`src/rtl/logic_clk_ctrl.sv`:
```
// Purpose : drives clk_en for the logic-clock gate (clk & clk_en): halt, free-run, or exact N-cycle STEP burst.
// Latency : command accepted at posedge k -> busy after k, clk_en rises at the negedge after k, first gated edge at k+1.
// Backpressure: cmd_ready drops during a STEP burst, while halt_req is high and in reset; commands without ready are dropped.
//
// Ports:
//   clk, rst_n          - system clock (also the clock being gated), async active-low reset
//   halt_req            - level abort, highest priority, forces IDLE without step_done
//   cmd_valid/cmd_op    - command strobe and opcode (00 NOP, 01 HALT, 10 RUN, 11 STEP)
//   cmd_count           - number of gated pulses for STEP
//   cmd_ready           - combinational command accept
//   clk_en              - gate enable, launched on negedge clk so it only moves while clk is low
//   busy                - registered, high in RUN or STEP
//   step_done           - one-cycle pulse on normal STEP completion
//   remaining           - gated pulses still owed in STEP, 0 otherwise
module logic_clk_ctrl #(
  parameter int CNT_W = 16
) (
  input  logic             clk,
  input  logic             rst_n,
  input  logic             halt_req,
  input  logic             cmd_valid,
  input  logic [1:0]       cmd_op,
  input  logic [CNT_W-1:0] cmd_count,
  output logic             cmd_ready,
  output logic             clk_en,
  output logic             busy,
  output logic             step_done,
  output logic [CNT_W-1:0] remaining
);

  localparam logic [1:0] OP_NOP  = 2'b00;
  localparam logic [1:0] OP_HALT = 2'b01;
  localparam logic [1:0] OP_RUN  = 2'b10;
  localparam logic [1:0] OP_STEP = 2'b11;

  typedef enum logic [1:0] {
    S_IDLE = 2'b00,
    S_RUN  = 2'b01,
    S_STEP = 2'b10
  } state_t;

  state_t           state;
  state_t           state_nxt;
  logic [CNT_W-1:0] rem_nxt;
  logic             done_nxt;
  logic             busy_nxt;
  logic             en_pos;
  logic             accept;

  // State register plus the posedge-registered outputs.
  always_ff @(posedge clk or negedge rst_n) begin
    if (!rst_n) begin
      state     <= S_IDLE;
      remaining <= '0;
      busy      <= 1'b0;
      step_done <= 1'b0;
    end else begin
      state     <= state_nxt;
      remaining <= rem_nxt;
      busy      <= busy_nxt;
      step_done <= done_nxt;
    end
  end

  // clk_en is launched on the falling edge: the gate's AND input is then
  // stable for the whole high phase, so no runt pulse can be produced.
  always_ff @(negedge clk or negedge rst_n) begin
    if (!rst_n) begin
      clk_en <= 1'b0;
    end else begin
      clk_en <= en_pos;
    end
  end

  // Next-state logic.
  always_comb begin
    state_nxt = state;
    rem_nxt   = remaining;
    done_nxt  = 1'b0;
    if (halt_req) begin
      state_nxt = S_IDLE;
      rem_nxt   = '0;
    end else if (accept) begin
      case (cmd_op)
        OP_HALT: begin
          state_nxt = S_IDLE;
          rem_nxt   = '0;
        end
        OP_RUN: begin
          state_nxt = S_RUN;
          rem_nxt   = '0;
        end
        OP_STEP: begin
          if (cmd_count == '0) begin
            // Zero-length burst completes immediately with no gated pulse.
            state_nxt = S_IDLE;
            rem_nxt   = '0;
            done_nxt  = 1'b1;
          end else begin
            state_nxt = S_STEP;
            rem_nxt   = cmd_count;
          end
        end
        default: begin
          state_nxt = state;
        end
      endcase
    end else if (state == S_STEP && clk_en) begin
      // clk_en high at this posedge means a gated pulse just happened.
      if (remaining == CNT_W'(1)) begin
        state_nxt = S_IDLE;
        rem_nxt   = '0;
        done_nxt  = 1'b1;
      end else if (remaining != '0) begin
        rem_nxt = remaining - CNT_W'(1);
      end
    end
  end

  // Output logic.
  always_comb begin
    cmd_ready = !halt_req && (state != S_STEP) && rst_n;
    accept    = cmd_valid && cmd_ready;
    en_pos    = (state == S_RUN) || (state == S_STEP);
    busy_nxt  = (state_nxt == S_RUN) || (state_nxt == S_STEP);
  end

endmodule

```
`config.mk`:
```
export PLATFORM = asap7
export DESIGN_NAME = logic_clk_ctrl
export DESIGN_NICKNAME = d
export VERILOG_FILES = /design/src/rtl/logic_clk_ctrl.sv
export SDC_FILE = /design/constraint.sdc
export NUM_CORES = 1
export LEC_CHECK = 0
export ABC_AREA = 0
export BUFFER_PORTS_ARGS = -buffer_cell BUFx2_ASAP7_75t_R
export CORE_UTILIZATION = 25
export CORNER = TC
export DETAILED_ROUTE_END_ITERATION = 8
export PLACE_DENSITY = 0.51
export SLEW_MARGIN = 20
export SYNTH_ARGS = -nofsm -noshare
export SYNTH_HDL_FRONTEND = slang
export SYNTH_SLANG_ARGS = --single-unit
```
`constraint.sdc`:
```
# times in ps, capacitances in fF
create_clock -name clk -period 380 [get_ports clk]
set_clock_uncertainty 20 [all_clocks]
set_input_delay 19 -clock clk [delete_from_list [all_inputs] [get_ports clk]]
set_output_delay 19 -clock clk [all_outputs]
set_load 10 [all_outputs]
```
Word-level counts from Yosys, hierarchy flattened

Cells that the tools add are included.

Input bits: 22
Register bits: 21
Output and inout bits: 20
Word-level logic and storage cells: 48

Reduce and logical (&&, ||, !) cells: 13
Equal/unequal tests: 10
Add/subtract/negate cells: 1
Multiplexer cells: 19

Operators with widths:

| operator                                              | count |
|---|---|
| 2-to-1 mux 16 bit                                     | 6 |
| case mux 16 bit (2 select lines)                      | 1 |
| equality test 16 x 1 -> 1 bit (second input constant) | 1 |
| logical NOT 16 bit                                    | 1 |
| nonzero test 16 bit                                   | 1 |
| subtractor 16 x 1 -> 16 bit (second input constant)   | 1 |
| 2-to-1 mux 2 bit                                      | 5 |
| equality test 2 bit (second input constant)           | 4 |
| equality test 2 x 1 -> 1 bit (second input constant)  | 3 |
| 2-to-1 mux 1 bit                                      | 6 |
| case mux 2 bit (3 select lines)                       | 1 |
| logical AND 1 bit                                     | 4 |
| != test 4 x 3 -> 1 bit (second input constant)        | 1 |
| nonzero test 4 bit                                    | 1 |
| AND reduction 3 bit                                   | 1 |
| nonzero test 3 bit                                    | 1 |
| logical OR 1 bit                                      | 2 |
| != test 2 bit (second input constant)                 | 1 |
| OR reduction 2 bit                                    | 1 |
| logical NOT 1 bit                                     | 1 |

Longest topological paths before layout

Gate-level depths: netlist of the first run.

Depth in word-level cells: 8
Depth in mapped cells: 10
Depth with buffers taken out: 6

==> metrics.csv, run 1 <==
metric,value,unit
synthesized flop and latch total,21,
wl on M2,226,µm
M3 WL,269,µm
DR WL M4,50,µm
drt first-iter violations,23,
DR WL/cell,1.71,µm
grt ovf,0,
fin util,37.5,%
TritonCTS clock tree,built,
clk slew on worst S/H paths,41,ps
diode count,0,
Crit path max-delay family,simple AND/OR/NAND/NOR gates,
final setup TNS,-1126,ps
"top cells by count, synth","INVx1, DFFASRHQNx1, OAI22x1, AND3x1, AOI22x1",
crit path DAT,465,ps
clock root buffer master,BUFx2,
Hold Fails Final Rpt,0,
# port buffers,41,
Worst R2R Setup Slack,-69,ps
CP Capture Type,register,
Synth area leader,DFFASRHQNx1,
Slew headroom,66.8,%
CP Max Fanout,3,
Yosys cell types,31,
most common cell in the netlist,INVx1,
Worst path depth,6,
Pleak,23.9,nW
Final Worst Setup Slack,-68.7,ps
RSZ-0062 raised after global routing,true,
CTS max path bufs,2,
Cell Int Power,0.000171,W
Die Wd,11.4,µm
R2R Path Start,clk_en$_DFF_NN0_,
Reg2Reg Depth,6,
Syn-to-layout area delta,45.3,%
ANT nets after route,0,
fraction of layout cells with a size suffix above 1,49.8,%
"Seq/Total Area, Yosys",36.0,%
Finished Layout Cells,339,
Nets,294,
Final HPWL DP,427,µm
H-tree levels,1,
drt total wl,579,µm
Clock Latency Late Sink,63,ps
"Cell Area, Synth",22.1,µm²
Worst R2R End,busy$_DFF_PN0_,
Comb power frac,65.6,%
Worst path max stage delay,63,ps
Power per Cell Area,10400,nW/µm²
CP cell instances,INVx3 -> AND3x4 -> AND5x2 -> NAND2x1 -> OA211x2 -> XNOR2x1,
Post-synth ARST share,100,%
vias in the first global route,1942,
GRT Total Usage,5.42,%
Synth area leaders,"DFFASRHQNx1, OAI22x1, AOI22x1",
Starting Density,25.8,%
vias post-DR,1957,
Mapped Cells,156,
peak supply drop,2.04,mV
violated checks,setup timing,
Worst Hold Depth,4,
drt pass-1 iters,4,
die area,130,µm²
Main synth FF type,DFFASRHQNx1,
Filler cells,483,
Seq pwr share,24.5,%
Core Area,85.8,µm²
pin count of the biggest net entering global routing,21,
status,"finished, violations left",
first-pass GRT wire length,913,µm
worst hold path class,input pin to register,
"Buf+Inv Stages, Crit Path",1,
final RePlAce weighted congestion,0.547,
Syn Area/Cell,0.142,µm²
switching power,0.000162,W
Crit Path Category,register to register,
Min-Delay Endpoint,remaining[0]$_DFFE_PN0P_,
synth warn,1,
DIE HEIGHT,11.4,µm
DR top layer,M5,
clk sinks,21,
DR DRC count,0,
Worst Tran Pin Value,106,ps
top cell type's share of synthesized area,36.0,%
startpoint types,register,
TritonCTS Buffers,3,
# IOs,42,
"Slowest-stage cell, CP",DFFASRHQNx1,
Hold Startpoint,cmd_count[0],
switching part of the total,48.7,%
DR vias/cell,5.77,
Final Slew Violations,0,
max-cap violations,0,
Clock power frac,9.9,%
row cnt,34,
Final setup viols,20,
CP required,396,ps
Placed Cells,284,
[worst register-to-register path, stage delays in order, from the launching register on]
cell	delay (ps)
DFFASRHQNx1	63
INVx3	12
AND3x4	29
AND5x2	41
NAND2x1	12
OA211x2	41
XNOR2x1	13
[layout by cell type (no fill, tap or decap), drive strengths merged]
| master | synthesis | final |
|---|---|---|
| BUF | 10 | 103 |
| INV | 25 | 26 |
| DFFASRHQN | 21 | 21 |
| TIEHI | 1 | 21 |
| OAI22 | 11 | 11 |
| NAND2 | 9 | 10 |
| AOI22 | 9 | 9 |
| AND3 | 9 | 9 |
| XNOR2 | 8 | 8 |
| AO32 | 7 | 7 |
| AO21 | 6 | 6 |
| AOI21 | 6 | 6 |
| OA21 | 5 | 5 |
| AND4 | 5 | 5 |
| AND2 | 5 | 5 |
| OR4 | 3 | 3 |
| NOR2 | 3 | 3 |
| OR2 | 3 | 3 |
| AO221 | 3 | 3 |
| OA211 | 2 | 2 |
| OR5 | 2 | 2 |
| AND5 | 1 | 1 |
| XOR2 | 1 | 1 |
| AOI211 | 1 | 1 |
[registers in the layout, summed over array words and instances, names as in the netlist]
| name | count |
|---|---|
| state | 2 |
| remaining | 16 |
| clk_en | 1 |
| busy | 1 |
| step_done | 1 |
[cell type report]
class	instances	area [µm²]	area share, %
clock inverters	2	0.117	0.363
tie cells	21	0.919	2.86
repair buffers	100	7.70	24.0
flip-flops and latches	21	7.96	24.8
multi-input cells	100	12.1	37.7
clock buffers	3	0.219	0.681
inverters	24	1.12	3.50
well taps	68	1.98	6.17
[layer usage]
| layer | GRT usage (%) | up-vias |
|---|---|---|
| M1 | - | 767 |
| M2 | 12.0 | 1049 |
| M3 | 10.5 | 109 |
| M4 | 1.38 | 32 |
| M5 | 2.67 | 0 |
| M6 | 0 | 0 |
| M7 | 0 | - |
[power groups by stage]
| stage | Clock [W] | Combinational (W) | Sequential [W] |
|---|---|---|---|
| floorplan | 0.00000115 | 0.000165 | 0.0000787 |
| global placement | 0.00000115 | 0.000193 | 0.0000832 |
| detailed placement | 0.00000115 | 0.000192 | 0.0000833 |
| CTS | 0.0000332 | 0.000217 | 0.0000814 |
| global route | 0.0000354 | 0.000228 | 0.0000827 |
| finish | 0.0000332 | 0.000219 | 0.0000815 |
[how the worst max path moves through the flow]
stage,start,end,slack (ps)
6_report,clk_en$_DFF_NN0_,busy$_DFF_PN0_,-69
4_1_cts,clk_en$_DFF_NN0_,busy$_DFF_PN0_,-73
3_3_place_gp,clk_en$_DFF_NN0_,busy$_DFF_PN0_,-66
5_1_grt,clk_en$_DFF_NN0_,busy$_DFF_PN0_,-73
3_5_place_dp,clk_en$_DFF_NN0_,busy$_DFF_PN0_,-68
2_1_floorplan,clk_en$_DFF_NN0_,busy$_DFF_PN0_,-97
[per-stage QoR]
stage	total power [W]	area [µm²]	setup WS, ps	hold WS, ps
after floorplan	0.000245	23.0	-97.2	-22.2
after global placement	0.000277	27.5	-66.5	26.2
after detailed placement	0.000277	27.5	-67.8	25.8
after CTS	0.000332	31.7	-72.5	0.586
after global routing	0.000346	32.1	-73.2	0.313
final	0.000333	32.1	-68.7	1.63
[logic make-up (layout without fill, tap and decap cells)]
family,after synthesis,after routing,synth area share [%]
compound gates,50,50,28.6
xor+xnor,9,9,6.60
buf+inv,35,129,11.1
flops,21,21,36.0
other cells,1,21,0.198
simple gates,40,41,17.5
[timing repair]
action                                  CTS  global route
endpoints found under the setup margin   20            20
setup buffers                             2             2
hold endpoints to repair                 39             0
gates cloned                              1             1
pin swaps                                 3             3
hold buffers                             47             0
resized for setup                         9             2
No activity file was read; power rests on OpenSTA's default activity.
==> run 2, diff against run 1 <==
BUFFER_PORTS_ARGS = not set   (was -buffer_cell BUFx2_ASAP7_75t_R)
DONT_BUFFER_PORTS = 1   (was not set)
PLACE_DENSITY = 0.47   (was 0.51)
==> run 2 against run 1 <==
Effect of this change:
- wire length is 0.35% lower
- largest cell class unchanged
- final cell count down 2.9%
- the run still ends with setup timing unresolved
- design area decreased by 0.50%
- critical path type unchanged
- global-route usage rose by 0.19 points
- sequential share of layout area increased by 0.12 points
- power down 1.4%
- critical endpoint unchanged
==> metrics.csv, run 2 (synthesis results as in run 1) <==
metric,value,unit
CTS max path bufs,2,
CP Capture Type,register,
Final HPWL DP,425,µm
grt ovf,0,
Power per Cell Area,10300,nW/µm²
pin count of the biggest net entering global routing,21,
Pleak,24.7,nW
"commonest non-fill, non-tap cell in the layout",BUFx2,
Slew headroom,65.8,%
Top reg by flops,remaining,
final setup TNS,-1214,ps
final RePlAce weighted congestion,0.523,
Final setup viols,20,
most frequent cells in the layout,"BUFx2, INVx1, DFFASRHQNx1, TIEHIx1, BUFx3",
Syn-to-layout area delta,44.6,%
Post-DP Area,25.3,µm²
CP startpoint,clk_en$_DFF_NN0_,
TritonCTS clock tree,built,
max reg flops,16,
Seq pwr share,24.2,%
diode count,0,
Finished Cell Area,32.0,µm²
biggest regs,"remaining: 16 flops, state: 2 flops",
Clock Latency Late Sink,61,ps
switching power,0.000159,W
# IOs,42,
Worst Tran Pin Value,109,ps
vias in the first global route,1908,
Final Worst Setup Slack,-68.5,ps
DIE HEIGHT,11.4,µm
Crit path max-delay family,simple AND/OR/NAND/NOR gates,
status,"finished, violations left",
vias post-DR,1936,
CP cell instances,INVx3 -> AND3x4 -> AND5x2 -> NAND2x1 -> OA211x2 -> XNOR2x1,
# port buffers,0,
Core Area,85.8,µm²
drt pass-1 iters,4,
Comb power frac,65.8,%
Nets,284,
clk slew on worst S/H paths,37,ps
RSZ-0062 raised after global routing,true,
switching part of the total,48.4,%
Die Wd,11.4,µm
worst hold path class,input pin to register,
startpoint types,register,
Place WS,-70.9,ps
first-pass GRT wire length,945,µm
fraction of layout cells with a size suffix above 1,47.9,%
row cnt,34,
die area,130,µm²
clk sinks,21,
"Slowest-stage cell, CP",DFFASRHQNx1,
crit path DAT,463,ps
H-tree levels,1,
peak supply drop,1.92,mV
R2R Path Start,clk_en$_DFF_NN0_,
drt total wl,577,µm
clock root buffer master,BUFx2,
fin util,37.3,%
GRT Total Usage,5.61,%
"Buf+Inv Stages, Crit Path",1,
TritonCTS Buffers,3,
Worst path max stage delay,63,ps
Clock power frac,10.0,%
violated checks,setup timing,
drt first-iter violations,23,
Cell Int Power,0.000169,W
Starting Density,25.8,%
DR WL/cell,1.75,µm
Hold Startpoint,cmd_count[0],
Crit Path Category,register to register,
CP Max Fanout,3,
Hold Fails Final Rpt,0,
ANT nets after route,0,
DR vias/cell,5.88,
Final Slew Violations,0,
DR DRC count,0,
CP required,395,ps
max-cap violations,0,
run 2: routing by layer:
layer / share of wire [%] / global-route usage, % / vias to the layer above / wire (µm)
M5: 5.2 / 2.08 / 0 / 30
M7: 0 / 0 / - / 0
M1: - / - / 746 / -
M6: 0 / 0 / 0 / 0
M2: 38 / 12.4 / 1039 / 222
M4: 8.1 / 1.74 / 30 / 47
M3: 48 / 11.1 / 121 / 277
run 2: what timing repair did:
action / in CTS / in global routing
setup buffers: 4 / 2
gates cloned: 0 / 0
setup endpoints to repair: 20 / 20
pin swaps: 4 / 4
hold buffers: 71 / 0
resized for setup: 11 / 1
hold endpoints to repair: 40 / 0
run 2: power by group through the flow:
stage          combinational, W   clock (W)  sequential, W
2_1_floorplan          0.000165  0.00000115      0.0000787
3_3_place_gp           0.000180  0.00000115      0.0000812
3_5_place_dp           0.000179  0.00000115      0.0000812
4_1_cts                0.000217   0.0000334      0.0000796
5_1_grt                0.000225   0.0000353      0.0000807
6_report               0.000216   0.0000328      0.0000796
run 2: stage by stage:
stage | hold slack (ps) | power [W] | std cells
3_3_place_gp | -21.5 | 0.000262 | 250
6_report | 3.17 | 0.000328 | 329
5_1_grt | 1.58 | 0.000341 | 329
3_5_place_dp | -21.5 | 0.000261 | 250
2_1_floorplan | -22.2 | 0.000245 | 176
4_1_cts | 1.48 | 0.000330 | 329
run 2: worst min-delay path, stage by stage:
cell	delay, ps
BUFx2	15
BUFx2	19
AO221x1	25
OA21x2	16
run 2: area by class of cell:
type                       count  area (µm²)
fill                         456        53.8
multi-input combinational     99        12.0
tie                           21       0.919
timing repair buffer          91        7.68
sequential                    21        7.96
clock inverter                 1      0.0437
inverter                      24        1.12
clock buffer                   4       0.292
tap                           68        1.98
run 2: worst paths after layout:
path / slack, ps / endpoint / cells after the start
max: -68 / busy$_DFF_PN0_ / 6
max in group asynchronous: 222 / clk_en$_DFF_NN0_ / 0
min reg2reg: 46 / remaining[15]$_DFFE_PN0P_ / 1
max reg2reg: -68 / busy$_DFF_PN0_ / 6
min in group asynchronous: 4 / state[0]$_DFF_PN0_ / 4
min: 3 / remaining[0]$_DFFE_PN0P_ / 4
==> run 3, diff against run 2 <==
--- a/constraint.sdc
+++ b/constraint.sdc
@@ -4,3 +4,3 @@
 set_input_delay 19 -clock clk [delete_from_list [all_inputs] [get_ports clk]]
 set_output_delay 19 -clock clk [all_outputs]
-set_load 10 [all_outputs]
+set_load 2 [all_outputs]
==> run 3 against run 2 <==
Effect of this change:
- the flow finishes with violations (hold timing, setup timing)
- design area shrank 2.6%
- critical path type unchanged
- global-route usage shrank 0.058 points
- setup slack gained 1.7 ps
- non-clock buffer count shrank 6
- power shrank 13%
==> metrics.csv, run 3 (synthesis results as in run 1) <==
metric,value,unit
H-tree levels,1,
DR vias/cell,6.16,
Place WS,-67.0,ps
GRT Total Usage,5.55,%
startpoint types,register,
# port buffers,0,
crit path DAT,462,ps
Total Power,0.000285,W
DR WL/cell,1.83,µm
max-cap violations,0,
CTS max path bufs,2,
CP Max Fanout,3,
biggest regs,"remaining: 16 flops, state: 2 flops",
Final setup viols,20,
TritonCTS Buffers,3,
peak supply drop,1.90,mV
TritonCTS clock tree,built,
R2R Path Start,clk_en$_DFF_NN0_,
Core Area,85.8,µm²
Hold Startpoint,cmd_count[13],
clock root buffer master,BUFx2,
RSZ-0062 raised after global routing,true,
vias in the first global route,1849,
CP cell instances,INVx2 -> AND3x4 -> AND5x2 -> NAND2x1 -> OA211x2 -> XNOR2x1,
Filler cells,464,
Cell Int Power,0.000166,W
switching power,0.000119,W
Clock power frac,11.7,%
max reg flops,16,
Worst Hold Depth,5,
row cnt,34,
fraction of layout cells with a size suffix above 1,46.5,%
Reg2Reg Depth,6,
Comb power frac,60.4,%
clk slew on worst S/H paths,38,ps
diode count,0,
Seq pwr share,27.9,%
CP startpoint,clk_en$_DFF_NN0_,
final setup TNS,-1148,ps
final hold slack,-0.601,ps
CP Capture Type,register,
grt ovf,0,
Nets,279,
vias post-DR,1995,
pin count of the biggest net entering global routing,21,
Top reg by flops,remaining,
Clock Latency Late Sink,62,ps
drt first-iter violations,38,
Die Wd,11.4,µm
Hold Fails Final Rpt,1,
Worst Tran Pin Value,102,ps
drt pass-1 iters,3,
Slew headroom,68.2,%
"Slowest-stage cell, CP",DFFASRHQNx1,
fin util,36.3,%
# IOs,42,
Worst path max stage delay,59,ps
final RePlAce weighted congestion,0.533,
Power per Cell Area,9160,nW/µm²
ANT nets after route,0,
clk sinks,21,
Pleak,22.9,nW
most frequent cells in the layout,"BUFx2, INVx1, DFFASRHQNx1, TIEHIx1, OAI22x1",
Syn-to-layout area delta,40.8,%
worst hold path class,input pin to register,
Final Slew Violations,0,
DR DRC count,0,
first-pass GRT wire length,933,µm
Final HPWL DP,428,µm
"commonest non-fill, non-tap cell in the layout",BUFx2,
drt total wl,594,µm
Crit Path Category,register to register,
Final Worst Setup Slack,-66.8,ps
CP required,396,ps
Starting Density,25.8,%
violated checks,"hold timing, setup timing",
status,"finished, violations left",
DIE HEIGHT,11.4,µm
die area,130,µm²
switching part of the total,41.9,%
==> run 3: path summary, 6_finish.rpt <==
kind                                              to  slack (ps)
max                                   busy$_DFF_PN0_         -67
min                        remaining[13]$_DFFE_PN0P_        -0.6
max reg2reg                           busy$_DFF_PN0_         -67
min reg2reg                 remaining[7]$_DFFE_PN0P_          46
max in group asynchronous           clk_en$_DFF_NN0_         222
min in group asynchronous         state[0]$_DFF_PN0_           3
==> run 3: power by group through the flow <==
stage                       Clock, W  Sequential (W)  Combinational, W
final                      0.0000334       0.0000795          0.000172
after global routing       0.0000354       0.0000806          0.000181
after CTS                  0.0000336       0.0000793          0.000171
after detailed placement  0.00000115       0.0000811          0.000137
after global placement    0.00000115       0.0000810          0.000138
after floorplan           0.00000115       0.0000787          0.000126
==> run 3: layout make-up <==
cell class	instances	area (µm²)	share of cell area, %
sequential	21	7.96	25.6
clock buffer	4	0.292	0.937
inverter	24	1.11	3.56
tie	21	0.919	2.95
clock inverter	1	0.0437	0.141
tap	68	1.98	6.37
timing repair buffer	85	6.78	21.8
multi-input combinational	100	12.0	38.7
==> run 3: per-layer routing <==
| metal | GRT usage (%) | vias up | routed length (µm) |
|---|---|---|---|
| M1 | - | 737 | - |
| M2 | 12.2 | 1129 | 231 |
| M3 | 11.0 | 103 | 286 |
| M4 | 1.83 | 26 | 49 |
| M5 | 2.02 | 0 | 27 |
| M6 | 0 | 0 | 0 |
| M7 | 0 | - | 0 |
==> run 3: per-stage QoR <==
stage	area (µm²)	instances
floorplan	23.0	176
global placement	25.0	247
detailed placement	25.0	247
CTS	30.6	322
global route	31.1	324
finish	31.1	324
==> run 3: repair_timing <==
action / 4_1_cts / 5_1_grt
hold buffers: 69 / 0
pin swaps: 3 / 5
gates resized for setup: 2 / 2
setup buffers: 1 / 2
cloned: 1 / 0
setup endpoints to repair: 20 / 20
endpoints found under the hold margin: 40 / 0
==> run 3: worst max-delay path, delay by kind of cell, from the launching register on <==
kind,cells,cell delay [ps]
compound gates,1,42
xor+xnor,1,14
buf+inv,1,13
simple gates,3,81
flops,1,59
